--- src/rtl/cpu_pkg.sv ---
// Shared CPU datapath constants: architectural width, PC reset vector, and
// instruction size in bytes.
package cpu_pkg;
  localparam int          XLEN            = 32;
  localparam logic [31:0] PC_RESET_VECTOR = 32'h0000_0000;
  localparam int          INSTR_BYTES     = 4;
endpackage

--- src/rtl/pc_incr.sv ---
// Constant-increment adder that produces the sequential next address.
// The sum wraps modulo 2^WIDTH.
module pc_incr #(
  parameter int WIDTH = 32,
  parameter int INC   = 4
) (
  input  logic [WIDTH-1:0] i_a,
  output logic [WIDTH-1:0] o_sum
);
  assign o_sum = i_a + WIDTH'(INC);
endmodule

--- src/rtl/pc.sv ---
// Program counter: a register loaded with IN on every edge (reset has priority),
// plus a PC+4 output and a word-misalignment flag.
module pc
  import cpu_pkg::*;
#(
  parameter int               WIDTH        = XLEN,
  parameter logic [WIDTH-1:0] RESET_VECTOR = WIDTH'(PC_RESET_VECTOR)
) (
  input  logic             CLK,
  input  logic             RST,
  input  logic [WIDTH-1:0] IN,
  output logic [WIDTH-1:0] OUT,
  output logic [WIDTH-1:0] OUT_PLUS4,
  output logic             MISALIGNED
);
  logic [WIDTH-1:0] r_pc;
  logic [WIDTH-1:0] w_plus4;

  // No enable and no alignment masking: every bit of IN, including [1:0], is stored.
  always_ff @(posedge CLK) begin
    if (RST) r_pc <= RESET_VECTOR;
    else     r_pc <= IN;
  end

  pc_incr #(.WIDTH(WIDTH), .INC(INSTR_BYTES)) u_incr (
    .i_a  (r_pc),
    .o_sum(w_plus4)
  );

  assign OUT        = r_pc;
  assign OUT_PLUS4  = w_plus4;
  assign MISALIGNED = |r_pc[1:0];
endmodule

--- config.mk ---
export PLATFORM = asap7
export DESIGN_NAME = pc
export DESIGN_NICKNAME = d
export VERILOG_FILES = /design/src/rtl/cpu_pkg.sv /design/src/rtl/pc_incr.sv /design/src/rtl/pc.sv
export SDC_FILE = /design/constraint.sdc
export NUM_CORES = 1
export LEC_CHECK = 0
export CORE_UTILIZATION = 60
export CORNER = BC
export DETAILED_ROUTE_END_ITERATION = 10
export DONT_BUFFER_PORTS = 1
export GPL_TIMING_DRIVEN = 1
export PLACE_DENSITY = 0.78
export RECOVER_POWER = 25
export SETUP_SLACK_MARGIN = 5.0
export SYNTH_ARGS = -nofsm -noshare
export SYNTH_HDL_FRONTEND = slang
export SYNTH_SLANG_ARGS = --single-unit
--- constraint.sdc ---
# times in ps, capacitances in fF
create_clock -name CLK -period 270 [get_ports CLK]
set_input_delay 27 -clock CLK [delete_from_list [all_inputs] [get_ports CLK]]
set_output_delay 27 -clock CLK [all_outputs]
set_load 1 [all_outputs]
; Yosys cells after proc, flatten, opt, wreduce, memory -nomap -nowiden
; Index checks and enable logic that the tools add are counted.
; Widths: inputs -> output; s select.
[classes]
addsub = 1
reduce_logical = 1
[ops]
columns = operator, count
row1 = $add 32x3->32 const B, 1
row2 = $reduce_or 2->1, 1
[totals]
reg_bits = 32
output_inout_bits = 65
wordCells = 3

; Depth between registers and ports, before layout
; Gate-level depths: netlist of the first run.
[depth]
depth_word = 1
mapped_depth = 5
mapped_depth_nobuf = 4

; Cells and area by module
; From an unflattened synthesis of the first run, not the netlist that was laid out.
[hier_totals]
cells_unflattened = 179
area_unflattened_um2 = 24.247
[by_module_without_submodules]
columns = module, instances, cells_each, area_per_inst_um2, seq_area_each_um2
row1 = pc, 1, 101, 14.711, 9.331
row2 = pc_incr, 1, 78, 9.535, 0.000

; Worst setup path after synthesis of the first run
; No wires, ideal clock.
[synth_path]
path_kind = reg2out
startpoint = register r_pc[2] (netlist: OUT[2])
endpoint = output OUT_PLUS4[21]
t_arrival_ps = 175.0
path_slack_ps = 68.0
path_stages_with_launch = 6
path_buffers = 1
path_cell_list = DFFHQNx1 -> OR4x1 -> OR4x1 -> BUFx6f -> OR3x1 -> AND2x2
[synth_between]
elab_chain_cells = 1
[synth_lines]
columns = item, line
row1 = from (decl), pc.sv:16  ; logic [WIDTH-1:0] r_pc;
row2 = from (signal assigned), pc.sv:21  ; if (RST) r_pc <= RESET_VECTOR;
row3 = from (signal assigned), pc.sv:22  ; else r_pc <= IN;
row4 = $add 32x3->32, pc_incr.sv:10  ; assign o_sum = i_a + WIDTH'(INC);
row5 = to (decl), pc.sv:13  ; output logic [WIDTH-1:0] OUT_PLUS4,
; No other way between the ends.

; Worst setup path after layout of the first run
; Ends and elaborated chain as after synthesis.

==> flow_summary.yaml, run 1 <==
setup_path:
  arrival_ps: 229
  cpPeakStageDelay_ps: 53
  cpMaxStageDelayCell: "DFFHQNx2"
  worst-path-buf-inv: 0
  cp_cell_sequence: "OR4x1 -> OR4x2 -> OR3x1 -> AND2x2"
  start_kind: "flip-flop"
  crit_path_end_kind: "output pin"
  cp_top_family: "simple AND/OR/NAND/NOR gates"
  worst-setup-path-type: "flip-flop to output pin"
  cp.required_ps: 243
  path_max_fanout: 11
power_and_ir_drop:
  peakVddDrop_uv: 3340
  leakagePower_nw: 18.0
  p_total_uw: 356
  power_density_mw_per_mm2: 12400
clocking:
  cts_tree: "done"
  cts_buffer_depth: 2
  clk_pin_slew_ps: 22
  h-tree-depth: 2
  cts_root_buf: "BUFx2"
  cts_setup_buffers: 0
  cts_sinks: 32
  cts_inserted_buffers: 5
sta:
  rsz0062_at_grt: "no"
  min_period_ps: 256
  final.setup.tns_ps: 0
  max_slew.worst_pin.slew_ps: 142
  slew_headroom: 0.558
  finalCritPeriodShare: 0.947
  slew_violations: 0
  layout_setup_ws_ps: 14.2
  clock.fmax_mhz: 3910
  setup_viol: 0
  finalHoldViolCount: 0
die:
  fp-row-count: 22
  start_util: 0.626
  core_area_sq_um: 36.2
  die-area_sq_um: 66.4
  dieWidth_microns: 8.15
  die_h_microns: 8.15
  io-pin-count: 99
routing:
  wirelength_microns: 484
  routedWlPerCell_microns: 1.69
  wl_m2_microns: 137
  wl_m4_microns: 67
  drt_pass1_iterations: 2
  antenna_left: 0
  drt_iter0_drc: 13
  dr_wl_m3_microns: 240
  drc_errors: 0
  drt-vias-per-instance: 5.97
  vias: 1714
synth:
  synth_top_area_cell: "DFFHQNx1"
  async_reset_ff_frac: 0
  ys.flop_type: "DFFHQNx1"
  ys_ff_latch: 32
  syn-cell-area_sq_um: 22.7
  synthDistinctLibCells: 20
  avgSynthCellArea_sq_um: 0.128
  yosysWarningCount: 1
  synth_top_area_frac: 0.411
  syn-num-nets: 212
  synth_commonest_cells: "AND2x2, INVx1, DFFHQNx1"
  ys_seq_area_frac: 0.411
  yosysMostFrequentCell: "AND2x2"
  syn_inst: 178
  yosys-top-cells-area: "DFFHQNx1, AND2x2, XNOR2x2"
placement:
  place_hpwl_microns: 363
  port_buffers: 0
  place_inst: 215
  dp_slack_ps: 46.5
  place.gp.congestion: 0.533
job:
  maxCapViolCount: 0
layout:
  nets: 276
  regArea_sq_um: 9.35
  antenna_cells: 0
  multiInputGateArea_sq_um: 11.3
  largest_register_ffs: 32
  final_cell_count_no_fill: 287
  fill_cells: 172
  fin_util: 0.792
  layout-drive-gt1-share: 0.543
  syn_to_final_growth_pct: 26.5
hold_path:
  hold_class: "primary input to flip-flop"
global_route:
  track_usage: 0.0918
  grt_max_degree: 33
  grt_overflow: 0
  grt_pass1_vias: 1752
  grt_pass1_wl_microns: 756
status:
  status: "finished clean"
-- logic make-up after synthesis --
kind of cell / Yosys count / share of synthesized area
xor gates and xnor gates: 20 / 0.145
buffers and inverters: 40 / 0.0899
AOI/OAI and AO/OA: 9 / 0.0443
and+or+nand+nor: 77 / 0.310
DFF: 32 / 0.411
-- routing by layer --
layer,share of wire,track usage,up-vias
M4,0.14,0.0669,56
M6,0,0,0
M5,0.081,0.0461,0
M7,0,0,-
M3,0.50,0.195,148
M1,-,-,667
M2,0.28,0.143,843
-- layout make-up --
cell class	instances	area share
Inverter	33	0.0503
Sequential cell	32	0.326
Clock buffer	8	0.0218
Multi-Input combinational cell	106	0.395
Tap cell	44	0.0447
Timing Repair Buffer	64	0.163
-- cell usage in the layout, fill, tap and decap left out --
cell type	instances
OR2x2	4
OR5x1	3
DFFHQNx1	31
OR3x1	18
AND2x2	39
BUFx2	71
XOR2x2	1
XNOR2x2	13
AO21x1	1
NOR3x1	1
OA21x2	1
NOR2x1	2
NAND2x1	1
AOI21x1	1
OR4x1	8
OR4x2	1
INVx1	33
DFFHQNx2	1
OAI21x1	6
XNOR2x1	6
BUFx4f	1
-- power breakdown --
group	internal, mW	switching (mW)	leakage (nW)
Clock	0.0431	0.0581	0.391
Combinational	0.0370	0.0232	12.4
Sequential	0.184	0.0109	5.14
-- final timing paths --
check	startpoint	cells after the start	endpoint
setup / recovery	OUT[2]	4	OUT_PLUS4[21]
hold / removal	IN[26]	3	OUT[26]
-- metrics by stage --
step                      hold WS, ps  instance area [sq um]
after floorplan                  29.2                   22.7
after global placement           29.2                   23.4
after detailed placement         29.3                   23.4
after CTS                       0.119                   28.1
after global routing             9.66                   28.7
final                            11.2                   28.7
-- repair_timing --
action / CTS / global route
setup endpoints to repair: 3 / 2
endpoints found under the hold margin: 32 / 8
hold buffers: 56 / 8
gates cloned: 0 / 0
resized for setup: 1 / 1
Power figures use the tool's default switching activity.
==> run 2, diff against run 1 <==
--- a/config.mk
+++ b/config.mk
@@ -5,12 +5,11 @@
 export SDC_FILE = /design/constraint.sdc
 export NUM_CORES = 1
 export LEC_CHECK = 0
-export CORE_UTILIZATION = 60
+export CORE_UTILIZATION = 25
 export CORNER = BC
 export DETAILED_ROUTE_END_ITERATION = 10
 export DONT_BUFFER_PORTS = 1
 export GPL_TIMING_DRIVEN = 1
-export PLACE_DENSITY = 0.78
 export RECOVER_POWER = 25
 export SETUP_SLACK_MARGIN = 5.0
 export SYNTH_ARGS = -nofsm -noshare
==> run 2 against run 1 <==
Net effect:
- wire length up 8.3%
- clock-buffer cell count fell by 1
- cell count up 8.4%
- critical path type unchanged
- utilization decreased by 45 points
- highest routed layer unchanged
- largest power group unchanged
==> flow_summary.yaml, run 2 (same netlist as run 1, synthesis figures left out) <==
status:
  status: "finished clean"
die:
  dieWidth_microns: 11.5
  die-area_sq_um: 133
  core_area_sq_um: 86.8
  die_h_microns: 11.5
  io-pin-count: 99
  fp-row-count: 34
  start_util: 0.262
routing:
  drc_errors: 0
  antenna_left: 0
  wirelength_microns: 524
  routedWlPerCell_microns: 1.68
  drt-vias-per-instance: 5.20
  wl_m2_microns: 183
  wl_m4_microns: 44
  drt_iter0_drc: 45
  drt_pass1_iterations: 2
  dr_wl_m3_microns: 231
  vias: 1617
global_route:
  grt_util_m2: 0.0893
  grtUsagem4: 0.0191
  grt_pass1_wl_microns: 798
  grtUsagem3: 0.0901
  grt_pass1_vias: 1649
  track_usage: 0.0477
  grt_max_degree: 33
  grt_overflow: 0
  grt.busiest_layer: "M3"
placement:
  port_buffers: 0
  place_hpwl_microns: 433
  dp_slack_ps: 45.2
  place.gp.congestion: 0.528
sta:
  layout_setup_ws_ps: 13.9
  setup_viol: 0
  finalHoldViolCount: 0
  finalCritPeriodShare: 0.949
  clock.fmax_mhz: 3900
  final.setup.tns_ps: 0
  slew_headroom: 0.553
  rsz0062_at_grt: "no"
  max_slew.worst_pin.slew_ps: 143
  min_period_ps: 256
  slew_violations: 0
setup_path:
  cp.required_ps: 243
  path_max_fanout: 11
  start_kind: "flip-flop"
  cpMaxStageDelayCell: "DFFHQNx2"
  crit_path_end_kind: "output pin"
  cpPeakStageDelay_ps: 54
  cp_cell_sequence: "OR4x1 -> OR4x2 -> OR3x1 -> AND2x2"
  arrival_ps: 229
  worst-setup-path-type: "flip-flop to output pin"
power_and_ir_drop:
  leakagePower_nw: 18.1
  power_density_mw_per_mm2: 12200
  peakVddDrop_uv: 2910
clocking:
  cts_sinks: 32
  cts_inserted_buffers: 5
  cts_tree: "done"
  cts_buffer_depth: 2
  h-tree-depth: 2
  clk_pin_slew_ps: 23
  cts_root_buf: "BUFx2"
layout:
  layout_commonest_cell: "BUFx2"
  fill_cells: 429
  largest_register_ffs: 32
  syn_to_final_growth_pct: 29.8
  mostFrequentLayoutCells: "BUFx2, AND2x2, INVx1"
  antenna_cells: 0
  nets: 276
  layout-drive-gt1-share: 0.547
job:
  maxCapViolCount: 0
hold_path:
  hold_class: "primary input to flip-flop"
run 2: cell types whose count changed in the layout (fill, tap and decap cells not counted), sizes merged:
cell | before | now
BUF | 72 | 71
INV | 33 | 34
run 2: area by class of cell:
class,count,area [sq um],share of cell area
inverters,33,1.44,0.0490
flip-flops and latches,32,9.35,0.317
repair buffers,64,4.67,0.158
clock buffers,7,0.598,0.0203
well taps,68,1.98,0.0673
multi-input cells,106,11.4,0.385
clock inverters,1,0.0729,0.00247
run 2: worst paths after layout:
check,endpoint,startpoint,depth (start not counted)
worst max-delay path,OUT_PLUS4[21],OUT[2],4
worst min-delay path,OUT[25],IN[25],3
run 2: per-layer routing:
layer | vias to the layer above | share of wire
M1 | 668 | -
M2 | 763 | 0.35
M3 | 115 | 0.44
M4 | 71 | 0.084
M5 | 0 | 0.12
M6 | 0 | 0
M7 | - | 0
run 2: power by group:
group | internal [mW] | switching, mW | leakage (nW) | total [mW]
Combinational | 0.0370 | 0.0226 | 12.5 | 0.0596
Clock | 0.0446 | 0.0607 | 0.440 | 0.105
Sequential | 0.183 | 0.0111 | 5.14 | 0.195
Total | 0.265 | 0.0944 | 18.1 | 0.359
run 2: what timing repair did:
item | CTS | global route
hold buffers | 58 | 6
setup endpoints to repair | 6 | 4
gates resized for setup | 1 | 2
endpoints found under the hold margin | 32 | 6
setup buffers | 0 | 0
run 2: metrics by stage:
stage | instances | cell area [sq um] | utilization | power (mW) | hold slack (ps)
after floorplan | 178 | 22.7 | - | 0.236 | 29.2
final | 311 | 29.5 | 0.340 | 0.359 | 11.1
after global routing | 311 | 29.5 | 0.340 | 0.371 | 8.53
after detailed placement | 239 | 24.1 | 0.278 | 0.241 | 29.3
after CTS | 305 | 29.0 | 0.334 | 0.360 | 0.228
after global placement | 239 | 24.1 | 0.278 | 0.241 | 29.3
run 2: worst max-delay path: cells and delay by family, from the launching register on:
family        cells  cell delay (ps)
flops             1               54
simple gates      4              135
==> run 3, diff against run 2 <==
--- a/config.mk
+++ b/config.mk
@@ -5,10 +5,10 @@
 export SDC_FILE = /design/constraint.sdc
 export NUM_CORES = 1
 export LEC_CHECK = 0
+export BUFFER_PORTS_ARGS = -buffer_cell BUFx2_ASAP7_75t_R
 export CORE_UTILIZATION = 25
 export CORNER = BC
 export DETAILED_ROUTE_END_ITERATION = 10
-export DONT_BUFFER_PORTS = 1
 export GPL_TIMING_DRIVEN = 1
 export RECOVER_POWER = 25
 export SETUP_SLACK_MARGIN = 5.0
==> run 3 against run 2 <==
Net effect:
- first-iteration DRC count is 60% lower
- non-clock buffer count grew 74
- critical path depth grew 1
- wire length is 11% higher
- utilization up 6.4 points
- sequential power about the same
- global-route usage grew 0.42 points
- largest power group unchanged
==> flow_summary.yaml, run 3 (same netlist as run 1, synthesis figures left out) <==
placement:
  place_hpwl_microns: 479
  dp_slack_ps: 34.7
  place.gp.congestion: 0.509
  port_buffers: 98
routing:
  routedWlPerCell_microns: 1.51
  drt_iter0_drc: 18
  drt-vias-per-instance: 4.94
  wirelength_microns: 582
  drc_errors: 0
  wl_m4_microns: 46
  antenna_left: 0
  drt_pass1_iterations: 3
  wl_m2_microns: 211
  vias: 1907
  dr_wl_m3_microns: 264
global_route:
  track_usage: 0.0520
  grt_max_degree: 33
  grt_pass1_wl_microns: 887
  grt.busiest_layer: "M2"
  grt_overflow: 0
  grt_pass1_vias: 1971
  grt_util_m2: 0.103
  grtUsagem4: 0.0179
  grtUsagem3: 0.0987
sta:
  hold_slack_ps: 11.7
  slew_violations: 0
  finalCritPeriodShare: 0.955
  min_period_ps: 258
  layout_setup_ws_ps: 12.1
  rsz0062_at_grt: "yes"
  max_slew.worst_pin.slew_ps: 138
  slew_headroom: 0.567
  clock.fmax_mhz: 3880
  final.setup.tns_ps: 0
  setup_viol: 0
  finalHoldViolCount: 0
layout:
  fin_util: 0.404
  largest_register_ffs: 32
  fill_cells: 452
  mostFrequentLayoutCells: "BUFx2, AND2x2, INVx1"
  nets: 351
  layout_commonest_cell: "BUFx2"
  layout-drive-gt1-share: 0.651
  antenna_cells: 0
  syn_to_final_growth_pct: 54.3
power_and_ir_drop:
  internal_power_uw: 281
  p_sw_uw: 96.4
  p_total_uw: 378
  peakVddDrop_uv: 2580
  seqPwrFrac: 0.514
  clkPwrFrac: 0.265
  power_density_mw_per_mm2: 10800
  leakagePower_nw: 22.1
  sw_frac_of_total: 0.255
  combPwrFrac: 0.221
clocking:
  cts_tree: "done"
  cts_buffer_depth: 2
  h-tree-depth: 2
  cts_root_buf: "BUFx2"
  cts_sinks: 32
  cts_inserted_buffers: 5
  clk_pin_slew_ps: 21
setup_path:
  worst-setup-path-type: "flip-flop to output pin"
  path_max_fanout: 6
  start_kind: "flip-flop"
  cp.required_ps: 243
  arrival_ps: 231
  critPathLaunch: "OUT[21]"
  crit_path_end_kind: "output pin"
job:
  maxCapViolCount: 0
die:
  die-area_sq_um: 133
  start_util: 0.262
  io-pin-count: 99
  fp-row-count: 34
  dieWidth_microns: 11.5
  die_h_microns: 11.5
  core_area_sq_um: 86.8
status:
  status: "finished clean"
hold_path:
  hold_path.startpoint: "IN[31]"
  hold_class: "primary input to flip-flop"
run 3: changes by cell type in the layout (fill, tap and decap cells not counted):
| cell | before | now |
|---|---|---|
| OR4x1 | 7 | 8 |
| BUFx3 | 0 | 8 |
| INVx3 | 1 | 0 |
| BUFx2 | 69 | 137 |
| BUFx4f | 2 | 1 |
run 3: critical path: stages, from the launching register on:
cell and delay [ps]:
DFFHQNx1 53, OR5x1 47, OR4x1 32, OR4x1 31, XNOR2x1 16, BUFx2 15
run 3: power groups by stage:
stage | Sequential (mW) | Combinational [mW] | Clock, mW
detailed placement | 0.201 | 0.0720 | 0
global route | 0.195 | 0.0881 | 0.109
floorplan | 0.199 | 0.0374 | 0
global placement | 0.201 | 0.0717 | 0
CTS | 0.194 | 0.0815 | 0.103
finish | 0.194 | 0.0834 | 0.100
run 3: layout make-up:
cell class | instances | area [sq um] | area share
inverters | 33 | 1.44 | 0.0412
flip-flops and latches | 32 | 9.35 | 0.267
well taps | 68 | 1.98 | 0.0566
repair buffers | 138 | 10.2 | 0.290
clock buffers | 8 | 0.627 | 0.0179
multi-input cells | 107 | 11.5 | 0.327
run 3: final timing paths:
path / endpoint / slack, ps / depth (start not counted)
setup / recovery: OUT_PLUS4[28] / 12 / 5
hold / removal: OUT[31] / 12 / 3
run 3: repair_timing:
item | 4_1_cts | 5_1_grt
gates resized for setup | 2 | 1
cloned | 0 | 1
hold endpoints to repair | 27 | 5
hold buffers | 27 | 5
pin swaps | 1 | 2
setup buffers | 2 | 6
setup endpoints to repair | 13 | 11
run 3: stage by stage:
step	instance area, sq um	std cells
detailed placement	31.2	337
CTS	34.0	374
global placement	31.2	337
floorplan	22.7	178
finish	35.0	386
global route	35.0	386
run 3: metal layers:
layer,vias to the layer above,share of wire
M7,-,0
M6,0,0
M5,0,0.10
M4,70,0.079
M3,132,0.45
M2,886,0.36
M1,819,-
